<file path="src/rtl/fsm_counter_cmd_decoder.sv">
// Recovers the w1w0 command behind each step of an up/down counter by watching its sampled state.
// Optional build macro RESET_INFER_EN: an illegal step landing on 0 is read as a counter reset (ResetSeen pulse).
module fsm_counter_cmd_decoder #(
  parameter int unsigned WIDTH     = 4,
  parameter int unsigned ERR_LIMIT = 3
) (
  input  logic             Clock,
  input  logic             Reset,
  input  logic             Sample,
  input  logic [WIDTH-1:0] Count,
  output logic             CmdValid,
  output logic             w1,
  output logic             w0,
  output logic             Locked,
  output logic             Illegal,
  output logic             Fault,
  output logic [7:0]       DecodeCount
`ifdef RESET_INFER_EN
  ,
  output logic             ResetSeen
`endif
);

  typedef enum logic [1:0] {
    S_UNSYNC = 2'd0,
    S_TRACK  = 2'd1,
    S_FAULT  = 2'd2
  } state_e;

  state_e           state_q;
  logic [WIDTH-1:0] prev_q;
  logic [3:0]       err_run_q;
  logic             cmd_valid_q;
  logic             illegal_q;
  logic [1:0]       code_q;
  logic [7:0]       dcount_q;

  logic [WIDTH-1:0] delta;
  logic             step_legal;
  logic [1:0]       step_code;
  logic [4:0]       err_run_d;

  // Step size is taken modulo 2^WIDTH so that wrap-around decodes like any other step.
  always_comb begin
    delta      = Count - prev_q;
    step_legal = 1'b1;
    step_code  = 2'b00;
    err_run_d  = {1'b0, err_run_q} + 5'd1;
    if (delta == '0) begin
      step_code = 2'b00;
    end else if (delta == WIDTH'(1)) begin
      step_code = 2'b01;
    end else if (delta == WIDTH'(2)) begin
      step_code = 2'b10;
    end else if (delta == '1) begin
      step_code = 2'b11;
    end else begin
      step_legal = 1'b0;
    end
  end

`ifdef RESET_INFER_EN
  logic reset_seen_q;
  assign ResetSeen = reset_seen_q;
`endif

  // NOTE: state and outputs share one clocked block; every assignment here is non-blocking so
  // all registers see the pre-edge values of each other regardless of statement order.
  always_ff @(posedge Clock) begin
    if (Reset) begin
      state_q     <= S_UNSYNC;
      prev_q      <= '0;
      err_run_q   <= '0;
      cmd_valid_q <= 1'b0;
      illegal_q   <= 1'b0;
      code_q      <= 2'b00;
      dcount_q    <= 8'd0;
`ifdef RESET_INFER_EN
      reset_seen_q <= 1'b0;
`endif
    end else begin
      cmd_valid_q <= 1'b0;
      illegal_q   <= 1'b0;
`ifdef RESET_INFER_EN
      reset_seen_q <= 1'b0;
`endif
      unique case (state_q)
        S_UNSYNC: begin
          if (Sample) begin
            prev_q  <= Count;
            state_q <= S_TRACK;
          end
        end
        S_TRACK: begin
          if (Sample) begin
            prev_q <= Count;
            if (step_legal) begin
              cmd_valid_q <= 1'b1;
              code_q      <= step_code;
              err_run_q   <= '0;
              if (dcount_q != 8'hFF) dcount_q <= dcount_q + 8'd1;
            end
`ifdef RESET_INFER_EN
            else if (Count == '0) begin
              err_run_q    <= '0;
              reset_seen_q <= 1'b1;
            end
`endif
            else begin
              illegal_q <= 1'b1;
              err_run_q <= err_run_d[3:0];
              if (err_run_d == 5'(ERR_LIMIT)) state_q <= S_FAULT;
            end
          end
        end
        S_FAULT: begin
          // Absorbing: only Reset leaves this state.
        end
        default: state_q <= S_UNSYNC;
      endcase
    end
  end

  assign CmdValid    = cmd_valid_q;
  assign w1          = code_q[1];
  assign w0          = code_q[0];
  assign Illegal     = illegal_q;
  assign DecodeCount = dcount_q;
  assign Locked      = (state_q == S_TRACK);
  assign Fault       = (state_q == S_FAULT);

endmodule

</file>
<file path="config.mk">
export PLATFORM = ihp-sg13g2
export DESIGN_NAME = fsm_counter_cmd_decoder
export DESIGN_NICKNAME = d
export VERILOG_FILES = /design/src/rtl/fsm_counter_cmd_decoder.sv
export SDC_FILE = /design/constraint.sdc
export NUM_CORES = 1
export LEC_CHECK = 0
export ABC_AREA = 1
export BUFFER_PORTS_ARGS = -buffer_cell sg13g2_buf_2
export CAP_MARGIN = 20
export CORE_MARGIN = 25
export CORE_UTILIZATION = 50
export CTS_CLUSTER_SIZE = 7
export DETAILED_ROUTE_END_ITERATION = 12
export GPL_TIMING_DRIVEN = 0
export PLACE_DENSITY_LB_ADDON = 0.05
export SYNTH_ARGS = -nofsm -noshare
export SYNTH_HDL_FRONTEND = slang
export SYNTH_SLANG_ARGS = --single-unit
</file>
<file path="constraint.sdc">
create_clock -name Clock -period 1.71 [get_ports Clock]
set_clock_uncertainty 0.05 [all_clocks]
set_input_delay 0.0855 -clock Clock [delete_from_list [all_inputs] [get_ports Clock]]
set_output_delay 0.0855 -clock Clock [all_outputs]
set_load 0.1 [all_outputs]
</file>
# == Word level (Yosys, flattened, before mapping) ==
# Index checks and enable logic that the tools add are counted.
# totals
register_bits,22
inputBits,7
out_inout_bits,14
elab_cells,49
# op_classes
add_sub_neg,3
eq_ne,11
n_mux,16
bitwise_logic,3
reduce_logical,9
# op_table
cell,count
two-way mux 2 bit,8
adder 8 x 1 -> 8 bit (second input constant),1
!= test 8 bit (second input constant),1
two-way mux 1 bit,6
!= test 2 bit (second input constant),3
case mux 2 bit (3 select lines),1
adder 4 x 1 -> 5 bit (second input constant),1
== test 5 x 2 -> 1 bit (second input constant),1
AND reduction 5 bit,1
== test 4 x 1 -> 1 bit (second input constant),1
== test 4 x 2 -> 1 bit (second input constant),1
== test 4 bit (second input constant),1
zero test 4 bit,1
two-way mux 4 bit,1
AND reduction 2 bit,2
AND reduction 4 bit,1
subtractor 4 bit,1
inverter 1 bit,3
AND reduction 3 bit,1
OR reduction 3 bit,1
== test 2 x 1 -> 1 bit (second input constant),1
== test 2 bit (second input constant),1
zero test 2 bit,1
!= test 2 x 1 -> 1 bit (second input constant),1
OR reduction 2 bit,1

# == Depth between registers and ports, before layout ==
# Gate-level depths: netlist (run 1).
# logic_depth
ltp_word,9
ltp_mapped,14
ltp_nobuf,14

# == Least setup slack after synthesis (run 1) ==
# No wires, ideal clock.
# synth_timing
path_type,register to register
startpoint,reg dcount_q[0] (netlist: DecodeCount[0])
endpoint,reg dcount_q[1] (netlist: DecodeCount[1])
setup_ps,126
arrival_time_ps,1475
t_required_ps,1534
slack_ps,59
stages_incl_launch_ff,11
path_buffers,0
path_cell_list,dfrbpq_1 nand2_2 nor2b_1 nand2_1 nor2b_1 nand2_1 nor2b_1 nand2_2 nand3_1 nand2_1 a21oi_1
# synth_between
elab_chain_len,2
# synth_lines
item,line,rtl
start: declaration,36,logic [7:0] dcount_q;
start signal: assignment,101,if (dcount_q != 8'hFF) dcount_q <= dcount_q + 8'd1;
"parallel branches: the longest is 2 deep, another holds adder 8 x 1 -> 8 bit",--,
# Several ways; the timed one is not identified.
# A chain may end at the register's enable or synchronous reset.

# == Worst setup path in the final report (run 1) ==
# layout_timing
startpoint,reg dcount_q[0] (netlist: DecodeCount[0])
endpoint,reg dcount_q[6] (netlist: DecodeCount[6])
# The elaborated chain is that of the path after synthesis.

==> results of run 1 <==
==> worst max-delay path by stage <==
stage	endpoint	slack, ns	cells after the start
final	DecodeCount[6]	0.21	10
after floorplan	DecodeCount[1]	0.06	10
after CTS	DecodeCount[6]	0.22	10
after detailed placement	DecodeCount[6]	0.24	10
after global placement	DecodeCount[6]	0.27	10
after global routing	DecodeCount[4]	0.02	10
==> per-layer routing <==
metal	wire, µm	track usage (%)
Metal5	0	0
Metal4	28	0
Metal2	1850	9.16
Metal3	1660	6.40
==> cells by family (layout without fill, tap and decap cells) <==
| group | count (synthesis) | count (layout) | synth area share, % |
|---|---|---|---|
| DFF | 22 | 22 | 49.1 |
| AOI/OAI and AO/OA | 25 | 25 | 10.7 |
| and+or+nand+nor | 65 | 65 | 25.9 |
| xor gates and xnor gates | 13 | 13 | 8.60 |
| buffers and inverters | 16 | 46 | 5.37 |
| other | 1 | 22 | 0.331 |
==> registers in the layout, indices dropped and copies added (netlist names) <==
register and cells:
code_q 2, DecodeCount 8, state_q 2, prev_q 4, Illegal 1, CmdValid 1, err_run_q 4
==> tightest hold or removal path, delay by kind of cell <==
family	cells	cell delay, ns
AO/OA/AOI/OAI	1	0.04
buffers and inverters	2	0.10
==> power by group through the flow <==
| stage | registers [mW] | logic [mW] | clock network (mW) |
|---|---|---|---|
| after global placement | 0.726 | 0.121 | 0 |
| after CTS | 0.713 | 0.124 | 0.181 |
| after detailed placement | 0.727 | 0.123 | 0 |
| final | 0.713 | 0.126 | 0.173 |
| after floorplan | 0.738 | 0.0849 | 0 |
| after global routing | 0.712 | 0.140 | 0.203 |
==> cell usage after synthesis (2+ instances only) <==
library cell | count | area share, %
nand2_1 | 19 | 6.3
nand3_1 | 5 | 2.1
dfrbpq_1 | 22 | 49
inv_1 | 11 | 2.7
buf_4 | 2 | 1.3
o21ai_1 | 8 | 3.3
xnor2_1 | 7 | 4.6
nor2b_2 | 4 | 2.3
nor3_1 | 5 | 2.1
nor2b_1 | 6 | 2.5
a21oi_1 | 15 | 6.2
xor2_1 | 6 | 4.0
nor2_2 | 2 | 0.99
nor2_1 | 13 | 4.3
nand4_1 | 5 | 2.5
inv_4 | 2 | 0.99
nand2_2 | 4 | 2.0
==> per-stage QoR <==
| stage | setup slack, ns | power [mW] | utilization [%] |
|---|---|---|---|
| 3_5_place_dp | 0.244 | 0.850 | 60.2 |
| 4_1_cts | 0.216 | 1.02 | 61.5 |
| 5_1_grt | 0.0246 | 1.05 | 61.9 |
| 6_report | 0.211 | 1.01 | 61.9 |
| 3_3_place_gp | 0.270 | 0.847 | 59.9 |
| 2_1_floorplan | 0.0592 | 0.823 | - |
==> final cells by class <==
cell class | count | area (µm²) | area share (%)
Timing Repair Buffer | 23 | 212 | 8.11
Multi-Input combinational cell | 103 | 992 | 37.9
Sequential cell | 22 | 1080 | 41.2
Tie cell | 22 | 160 | 6.10
Clock buffer | 5 | 45.4 | 1.73
Inverter | 13 | 81.6 | 3.12
Buffer | 3 | 36.3 | 1.39
Clock inverter | 2 | 10.9 | 0.416
==> repair_timing <==
action	4_1_cts	5_1_grt
hold buffers	0	1
hold endpoints to repair	0	1
setup buffers	0	0
==> results.txt, run 1 <==
- Status: finished, final reports clean
- Number of instances in the synthesized netlist: 142
* Stage delay of the slowest cell on the critical path: 0.25 ns
- After detailed routing, the number of remaining DRC violations is 0.
- Total clock buffers created by CTS: 5
- CTS placed an instance of buf_2 at the clock tree root.
- At the later pin of the worst-skew pair, clock insertion delay measures 0.20 ns.
- Number of DRC markers in iteration 0: 44
* Maximum number of pins on one net before global-route repair: 9
* FF-to-FF End: DecodeCount[6]
* Arrival time at the worst endpoint: 1.52 ns
- The first detailed-routing pass took 4 iterations.
* Total internal power: 0.813 mW
- Final Critical Period: 1.50 ns
* Vias per std cell: 5.11
- After layout, the worst path uses 87.7% of the clock period.
- Counting cells, the worst reg-to-reg path comes to 10.
- The final route contains 986 vias.
* Avg Synthesized Cell Area: 15.5 µm²
- Leak Pwr: 112 nW
* Most frequent cells in the layout: buf_2, dfrbpq_1, tiehi
* Transition time at the pin with the least slew margin: 0.251 ns
- On the critical path the largest part of the delay comes from simple AND/OR/NAND/NOR gates.
- Hold path endpoint: prev_q[0]
- Cell area after technology mapping: 0.00220 mm²
- Number of warnings printed during yosys synthesis: 1
- Clock tree synthesis found a total of 22 sinks.
- The initialized floorplan defines 17 standard-cell rows.
- Nets: 200
- For this design the ratio of total power to cell area is 387 mW/mm².
- Post-synth top flop: dfrbpq_1
* Pins over their fanout limit: 0
- The critical path is of the reg -> reg type.
* Remaining Overflow, GRT: 0
- Number of buffers inserted by port buffering: 20
- Switching power: 0.199 mW
- Along the worst path, the maximum fanout reaches 8.
* Number of antenna diodes: 0
* Post-synthesis register bit count: 22
* Switching part of the total power: 19.6%
- Summing all non-filler instances in the final layout gives an area of 0.00262 mm².
- In this run the worst hold path is classified as in -> reg.
* F_max: 667 MHz
* Count of filler cells inserted in the layout: 225
- The tightest hold path in the finished design has a slack of 0.0185 ns.
- For this run, the number of standard cells in the final layout without fillers is 193.
* Final number of max-transition violations: 0
* Horizontal extent of the die: 116 µm
* Bufs and invs on worst path: 0
- Reg2reg start: DecodeCount[0]
* Tap Count: 0
- H-Tree Level Count: 2
- Setup total negative slack on the finished layout was measured at 0 ns.
- The total area inside the core boundary comes to 0.00423 mm².
* Worst-path cell chain: nand2_2 -> nor2b_1 -> nand2_1 -> nor2b_1 -> nand2_1 -> nor2b_1 -> nand2_2 -> nand3_1 -> nand2_1 -> a21oi_1
- STA puts the critical path data required time at 1.73 ns.
- The worst setup path is launched from a register.
* Ports: 21
- Setup violations remaining at the end of the flow were counted as 0.
- Setup repair after global routing missed its margin: false
- Clock Pin Slew Worst Setup and Hold Paths: 0.06 ns
- Worst vdd rail ir drop: 0.00275 V
* Vias in the first global route: 1011
* Number of max-cap violations: 0
* Hold_sp: Count[0]
- The die covers 0.0135 mm².
* Height of the chip: 116 µm
- Nature of the critical path endpoint: register
* Commonest non-fill, non-tap cell in the layout: buf_2
- After synthesis, flip-flops and latches occupy 49.1% of the total area.
- Detailed-placement wirelength estimate: 2.83 mm
* Number of placed instances, taps included: 185
- Max Buffers Root-to-Sink: 2
- Initial standard-cell utilization of the core: 52.0%
- Hold Violations, Final: 0
- The first global-routing pass estimated 5.84 mm of wire.
* Placed Area: 0.00254 mm²
- In the final layout, the share of cells above drive strength 1 is 20.7%.
* Final routed wire length divided by cell count: 18.3 µm
- The worst hold path was traced through 3 stages.
* Clk network pwr share: 17.1%
* Final weighted congestion of routability-driven global placement: 0.476
- In the global route stage, overall resource usage came out at 3.82%.
- The synthesized netlist contains 23 unique library cells.
- Slack of the worst reg-to-reg path: 0.21 ns
- Among all stages on the critical path, the largest delay is contributed by dfrbpq_1.
* CTS resizes: 0
* Antenna violations before repair: 0
- CTS tree: built
- Of the total power, registers draw 70.5%.
- Total wire length after detailed routing: 3.54 mm
- In this run the tightest slew margin relative to its limit is 90.0%.
- Of the total power, combinational logic draws 12.4%.
* Launching element of the worst setup path: DecodeCount[0]
- Once detail routing completed, the nets flagged for antenna violations numbered 0.
- Compared with the post-synthesis result, the final layout area differs by 19.2%.
No activity file was read; power rests on OpenSTA's default activity.
==> run 2: changes to the inputs <==
MAX_ROUTING_LAYER = Metal4   (was unset)
PLACE_DENSITY_LB_ADDON = 0.15   (was 0.05)
==> results.txt, run 2 (synthesis gave the netlist of run 1 again) <==
* Worst path required time: 1.73 ns (about the same)
* Antenna violations before repair: 0 (unchanged)
- F_max: 652 MHz (-2.3%)
- The setup slack of the worst register-to-register path was 0.18 ns (-0.04 ns).
* Area of the core region: 0.00423 mm² (unchanged)
* Transition time at the pin with the least slew margin: 0.242 ns (-0.00956 ns)
- The post-route setup TNS was 0 ns (unchanged).
- The floorplan row count was 17 (unchanged).
- In the layout the commonest cells are buf_2, dfrbpq_1, tiehi.
* Leak Pwr: 107 nW (-3.9%)
- Power Density: 388 mW/mm² (+0.39%)
- Max Buffers Root-to-Sink: 2 (unchanged)
- Root buf cell: buf_2
- The tap cell instance count was 0 (unchanged).
- Kind of critical path: reg -> reg
- The largest net degree at the start of global routing is 9 (unchanged).
- Setup repair after global routing missed its margin: false
- Remaining Overflow, GRT: 0 (unchanged)
* Hold Violations, Final: 0 (unchanged)
- Worst vdd rail ir drop: 0.00668 V (+140%)
* First-pass GRT wire length: 6.33 mm (+8.4%)
- Vias per std cell: 5.20 (+1.8%)
- Number of DRC markers in iteration 0: 69 (+57%)
- Final weighted congestion of routability-driven global placement: 0.594 (+25%)
- Pins over their fanout limit: 0 (unchanged)
- Clock Pin Slew Worst Setup and Hold Paths: 0.07 ns (about the same)
* Slew margin rel.: 90.4% (+0.38 points)
* Share of layout cells above drive strength 1: 20.7% (unchanged)
- The number of setup violations in the final report was 0 (unchanged).
* Arrival time at the worst endpoint: 1.55 ns (+0.03 ns)
- The number of H-tree levels is 2 (unchanged).
* Core Util, Final: 61.9% (unchanged)
* Count of filler cells inserted in the layout: 253 (+12%)
- TritonCTS built the clock tree.
- Portion of the clock cycle consumed by the worst path in the final layout: 89.8% (+2.1 points)
- Total clock buffers created by CTS: 5 (unchanged)
* Total wire length after detailed routing: 3.84 mm (+8.4%)
- Final number of max-transition violations: 0 (unchanged)
- The worst setup slack before clock tree synthesis came to 0.220 ns (-0.0236 ns).
- Smallest setup slack after layout: 0.175 ns (-0.0360 ns)
- Leaving out fill and tap cells, the most frequent cell in the layout is buf_2.
- The via total after detailed routing came to 1004 (+1.8%).
- Final Critical Period: 1.53 ns (+0.0360 ns)
- The footprint of the multi-input gates was 992 µm² (unchanged).
* DRC violations left: 0 (unchanged)
- Number of max-cap violations: 0 (unchanged)
- Setup bufs post-CTS: 0 (unchanged)
- The number of diodes added for antenna fixing is 0 (unchanged).
- Status: finished, final reports clean
* Sequential cell area: 0.00108 mm² (unchanged)
- Max reg flops: 8 (unchanged)
- The number of cells upsized or downsized after cts was 0 (unchanged).
- Nets: 200 (unchanged)
* Horizontal extent of the die: 116 µm (unchanged)
- The initial core utilization is 52.0% (unchanged).
- Ports: 21 (unchanged)
- First-pass DRT Iterations: 4 (unchanged)
- The worst setup path is launched from a register.
- The area growth from synthesis to final layout was 19.2% (unchanged).
- The total die area was 0.0135 mm² (unchanged).
- Final routed wire length divided by cell count: 19.9 µm (+8.4%)
- The y dimension of the die was 116 µm (unchanged).
- Clock latency reported for the late side of the worst-skew pair: 0.20 ns (about the same)
- Vias in the first global route: 1068 (+5.6%)
* CTS Sinks: 22 (unchanged)
* DRT antenna net count: 0 (unchanged)
- Worst-path maximum fanout: 8 (unchanged)
* Worst hold-check path type: in -> reg
* Nature of the critical path endpoint: register
- The post-detailed-placement half-perimeter wirelength is 3.09 mm (+9.1%).
* Number of buffers inserted by port buffering: 20 (unchanged)
- The global-route usage over all layers came to 5.71% (+1.9 points).
[run 2: cell counts in the layout (fill, tap and decap cells not counted)]
No cell type changed its count.
[run 2: area by class of cell]
type / count / share of cell area, %
Buffer: 3 / 1.39
Clock buffer: 5 / 1.73
Clock inverter: 2 / 0.416
Inverter: 13 / 3.12
Multi-Input combinational cell: 103 / 37.9
Sequential cell: 22 / 41.2
Tie cell: 22 / 6.10
Timing Repair Buffer: 23 / 8.11
[run 2: critical path: stages (launching register included)]
cell and delay (ns):
dfrbpq_1 0.26, nand2_2 0.07, nor2b_1 0.10, nand2_1 0.10, nor2b_1 0.12, nand2_1 0.10, nor2b_1 0.12, nand2_2 0.15
nand3_1 0.16, nand2_1 0.08, a21oi_1 0.08
[run 2: final timing paths]
kind / startpoint / to / cells past startpoint
setup / recovery: DecodeCount[0] / DecodeCount[2] / 10
hold reg to reg: code_q[0] / code_q[0] / 2
hold / removal: Count[2] / prev_q[2] / 3
setup reg to reg: DecodeCount[0] / DecodeCount[2] / 10
[run 2: where the power goes]
| group | internal (mW) | switching (mW) |
|---|---|---|
| registers | 0.706 | 0.00714 |
| logic | 0.0444 | 0.0836 |
| clock network | 0.0621 | 0.112 |
| total | 0.813 | 0.203 |
[run 2: layer usage]
metal | vias up | wire length (µm) | share of wire (%) | track usage [%]
Metal1 | 560 | - | - | -
Metal2 | 418 | 2020 | 53 | 10.0
Metal3 | 26 | 1700 | 44 | 6.76
Metal4 | 0 | 119 | 3.1 | 0
Metal5 | - | 0 | 0 | -
[run 2: through the flow]
step	total power, mW	hold WS, ns	instances	area (µm²)
floorplan	0.823	0.130	163	2350
global placement	0.847	0.216	183	2530
detailed placement	0.852	0.220	185	2540
CTS	1.02	0.00402	192	2600
global route	1.05	0.00950	193	2620
finish	1.02	0.0219	193	2620
[run 2: what timing repair did]
action	4_1_cts	5_1_grt
endpoints found under the setup margin	0	2
hold buffers	0	1
hold endpoints to repair	0	1
==> run 3: changes to the inputs <==
ABC_AREA = unset   (was 1)
CTS_BUF_LIST = sg13g2_buf_16   (was unset)
==> results.txt, run 3 <==
- The amount of wire on Metal3 after detailed routing was 1.95 mm (+15%).
* Initial standard-cell utilization of the core: 52.1% (+0.19 points)
- The area taken by flip-flops and latches was 0.00108 mm² (unchanged).
* Height of the chip: 120 µm (+3.4%)
* Leak Pwr: 117 nW (+9.5%)
* Number of instances in the synthesized netlist: 161 (+13%)
- The number of synthesized register bits came to 22 (unchanged).
- Min-Delay Path Depth: 3 (unchanged)
- STA classifies the critical path endpoint as a register.
- The post-route setup TNS is 0 ns (unchanged).
- Cell area after technology mapping: 0.00247 mm² (+12%)
- The number of placed I/O pins was 21 (unchanged).
- Count of filler cells inserted in the layout: 265 (+4.7%)
* Vias per std cell: 5.92 (+14%)
- The data arrival at the endpoint of the critical path was 1.51 ns (-0.04 ns).
* Setup bufs post-CTS: 0 (unchanged)
* Total setup violations reported at the end of the flow: 0 (unchanged)
- Critical path startpoint category: register
- Tap Count: 0 (unchanged)
* Vias in the first global route: 1223 (+15%)
- The final wirelength is 4.79 mm (+25%).
- Area of the core region: 0.00474 mm² (+12%)
- Total clock buffers created by CTS: 5 (unchanged)
- WL Metal2: 2.61 mm (+29%)
* Pins over their fanout limit: 0 (unchanged)
* Sum of Metal4 wire segment lengths after detailed routing: 227 µm (+91%)
- The wire length of the first global-routing pass was 7.74 mm (+22%).
* F_max: 646 MHz (-0.84%)
- The iteration count of the initial detailed-routing pass was 4 (unchanged).
* Area of all placed cells without fillers: 0.00306 mm² (+17%)
- Number of placement rows: 18 (+1)
* Clock Pin Slew Worst Setup and Hold Paths: 0.02 ns (-0.05 ns)
* Remaining Overflow, GRT: 0 (unchanged)
- Detailed-placement wirelength estimate: 3.79 mm (+23%)
- Number of antenna diodes: 0 (unchanged)
* Maximum number of pins on one net before global-route repair: 9 (unchanged)
- Yosys top cell by area: dfrbpq_1
- The number of cells traversed by the worst register-to-register path came to 6 (-4).
* DRT antenna net count: 0 (unchanged)
- The number of design-rule violations left by the first detailed-router iteration is 98 (+42%).
- Yosys top cell area share: 43.6% (-5.4 points)
* Unique cell type count in the Yosys netlist: 28 (+22%)
- Portion of the clock cycle consumed by the worst path in the final layout: 90.5% (+0.76 points)
- Final routed wire length divided by cell count: 22.6 µm (+14%)
- The critical-path maximum fanout is 5 (-3).
- The clock insertion delay at the later pin of the skew report is 0.13 ns (-0.07 ns).
- CTS resizes: 0 (unchanged)
- Most frequent cells in the layout: dfrbpq_1, tiehi, nand2_1, buf_2
- Sequential share of the synthesized area: 43.6% (-5.4 points)
- The total power density per cell area was 471 mW/mm² (+21%).
- The mean instance size in the synthesized netlist is 15.3 µm² (-0.79%).
* CTS Sinks: 22 (unchanged)
- TritonCTS built the clock tree.
- Share of layout cells above drive strength 1: 15.1% (-5.6 points)
- The total die area is 0.0145 mm² (+7.0%).
* Hold Violations, Final: 0 (unchanged)
- The maximum buffer depth of the clock tree is 2 (unchanged).
- The post-route DRC violation count is 0 (unchanged).
- Clock tree synthesis selected as its root buffer the cell buf_16.
- Transition time at the pin with the least slew margin: 0.274 ns (+0.0328 ns)
* Slew margin rel.: 89.1% (-1.3 points)
* Number of max-cap violations: 0 (unchanged)
- Compared with the post-synthesis result, the final layout area differs by 24.0%.
* Synth top area cells: dfrbpq_1, nand2_1, mux2_1, a21oi_1, o21ai_1
- The number of flip-flops in the largest register is 8 (unchanged).
- Leading cell type by number of instances after synthesis: dfrbpq_1
- The routability congestion estimate was 0.591 (-0.61%).
* Final number of max-transition violations: 0 (unchanged)
- Commonest cells in the synthesized netlist: dfrbpq_1, nand2_1, a21oi_1, nor2_1, o21ai_1
- Total routing resource utilization after global routing: 6.82% (+1.1 points)
- Setup repair after global routing missed its margin: false
- Worst vdd rail ir drop: 0.00301 V (-55%)
* Worst path required time: 1.68 ns (-0.05 ns)
* Antenna violations before repair: 0 (unchanged)
- Final Critical Period: 1.55 ns (+0.0129 ns)
- Vias after detailed routing: 1255 (+25%)
* Kind of critical path: reg -> reg
* Status: finished, final reports clean
- The min-delay analysis places its worst path in the category in -> reg.
* H-Tree Level Count: 2 (unchanged)
- Nets: 219 (+9.5%)
- Horizontal extent of the die: 120 µm (+3.4%)
- The hold buffer count at cts was 0 (unchanged).
- Number of warnings printed during yosys synthesis: 1 (unchanged)
* Placed Area: 0.00282 mm² (+11%)
- Number of buffers inserted by port buffering: 19 (-5.0%)
- Post-synth top flop: dfrbpq_1
- The footprint of the multi-input gates came to 0.00131 mm² (+32%).
[run 3: cell types whose count changed in the layout (fill, tap and decap cells not counted), sizes merged, moves of 4 or more]
cell	delta
and3	+5
nand3	+4
inv	-9
mux2	+7
nand2b	+6
xnor2	-5
[run 3: path summary, 6_finish.rpt]
kind	startpoint	slack, ns	to
hold reg to reg	code_q[1]	0.26	code_q[1]
hold / removal	Count[0]	0.09	prev_q[0]
setup / recovery	prev_q[2]	0.16	DecodeCount[3]
setup reg to reg	prev_q[2]	0.16	DecodeCount[3]
[run 3: kinds of logic (layout without fill, tap and decap cells)]
group           Yosys count  in the layout  share of synthesized area, %
buf+inv                   9             39                          3.01
simple gates             85             85                          31.7
xor+xnor                  8              8                          4.70
mux                       7              7                          5.14
flops                    22             22                          43.6
other cells               1             22                         0.294
compound gates           29             29                          11.5
[run 3: per-stage QoR]
step / std cells / util, % / worst slack, ns / hold WS, ns / total power [mW]
final: 212 / 64.6 / 0.162 / 0.0920 / 1.44
after global routing: 212 / 64.6 / 0.0525 / 0.0987 / 1.49
after CTS: 212 / 64.6 / 0.194 / 0.0860 / 1.45
after detailed placement: 205 / 59.6 / 0.203 / 0.231 / 0.854
after global placement: 201 / 59.0 / 0.236 / 0.230 / 0.847
after floorplan: 182 / - / 0.281 / 0.141 / 0.821
[run 3: power by group]
group          switching (mW)  total (mW)  internal (mW)
Combinational          0.0862       0.129         0.0429
Clock                   0.161       0.590          0.429
Sequential            0.00821       0.722          0.714
Total                   0.255        1.44           1.19
[run 3: critical path, cell delays in order (launching register included)]
cell and delay, ns:
dfrbpq_1 0.20, xor2_1 0.21, xor2_1 0.14, nor2_1 0.20, nand4_1 0.31, a21oi_1 0.14
mux2_1 0.18
[run 3: final cells by class]
type	count	share of cell area [%]
Buffer	5	1.72
Clock buffer	5	7.41
Clock inverter	2	0.356
Inverter	4	0.711
Multi-Input combinational cell	129	42.8
Sequential cell	22	35.2
Tie cell	22	5.22
Timing Repair Buffer	23	6.58
[run 3: routing by layer]
metal   global-route usage (%)  vias to the layer above  part of all wire, %
Metal5                       -                        -                    0
Metal4                       0                        0                  4.7
Metal3                    7.14                       39                   41
Metal2                    13.2                      553                   54
Metal1                       -                      663                    -
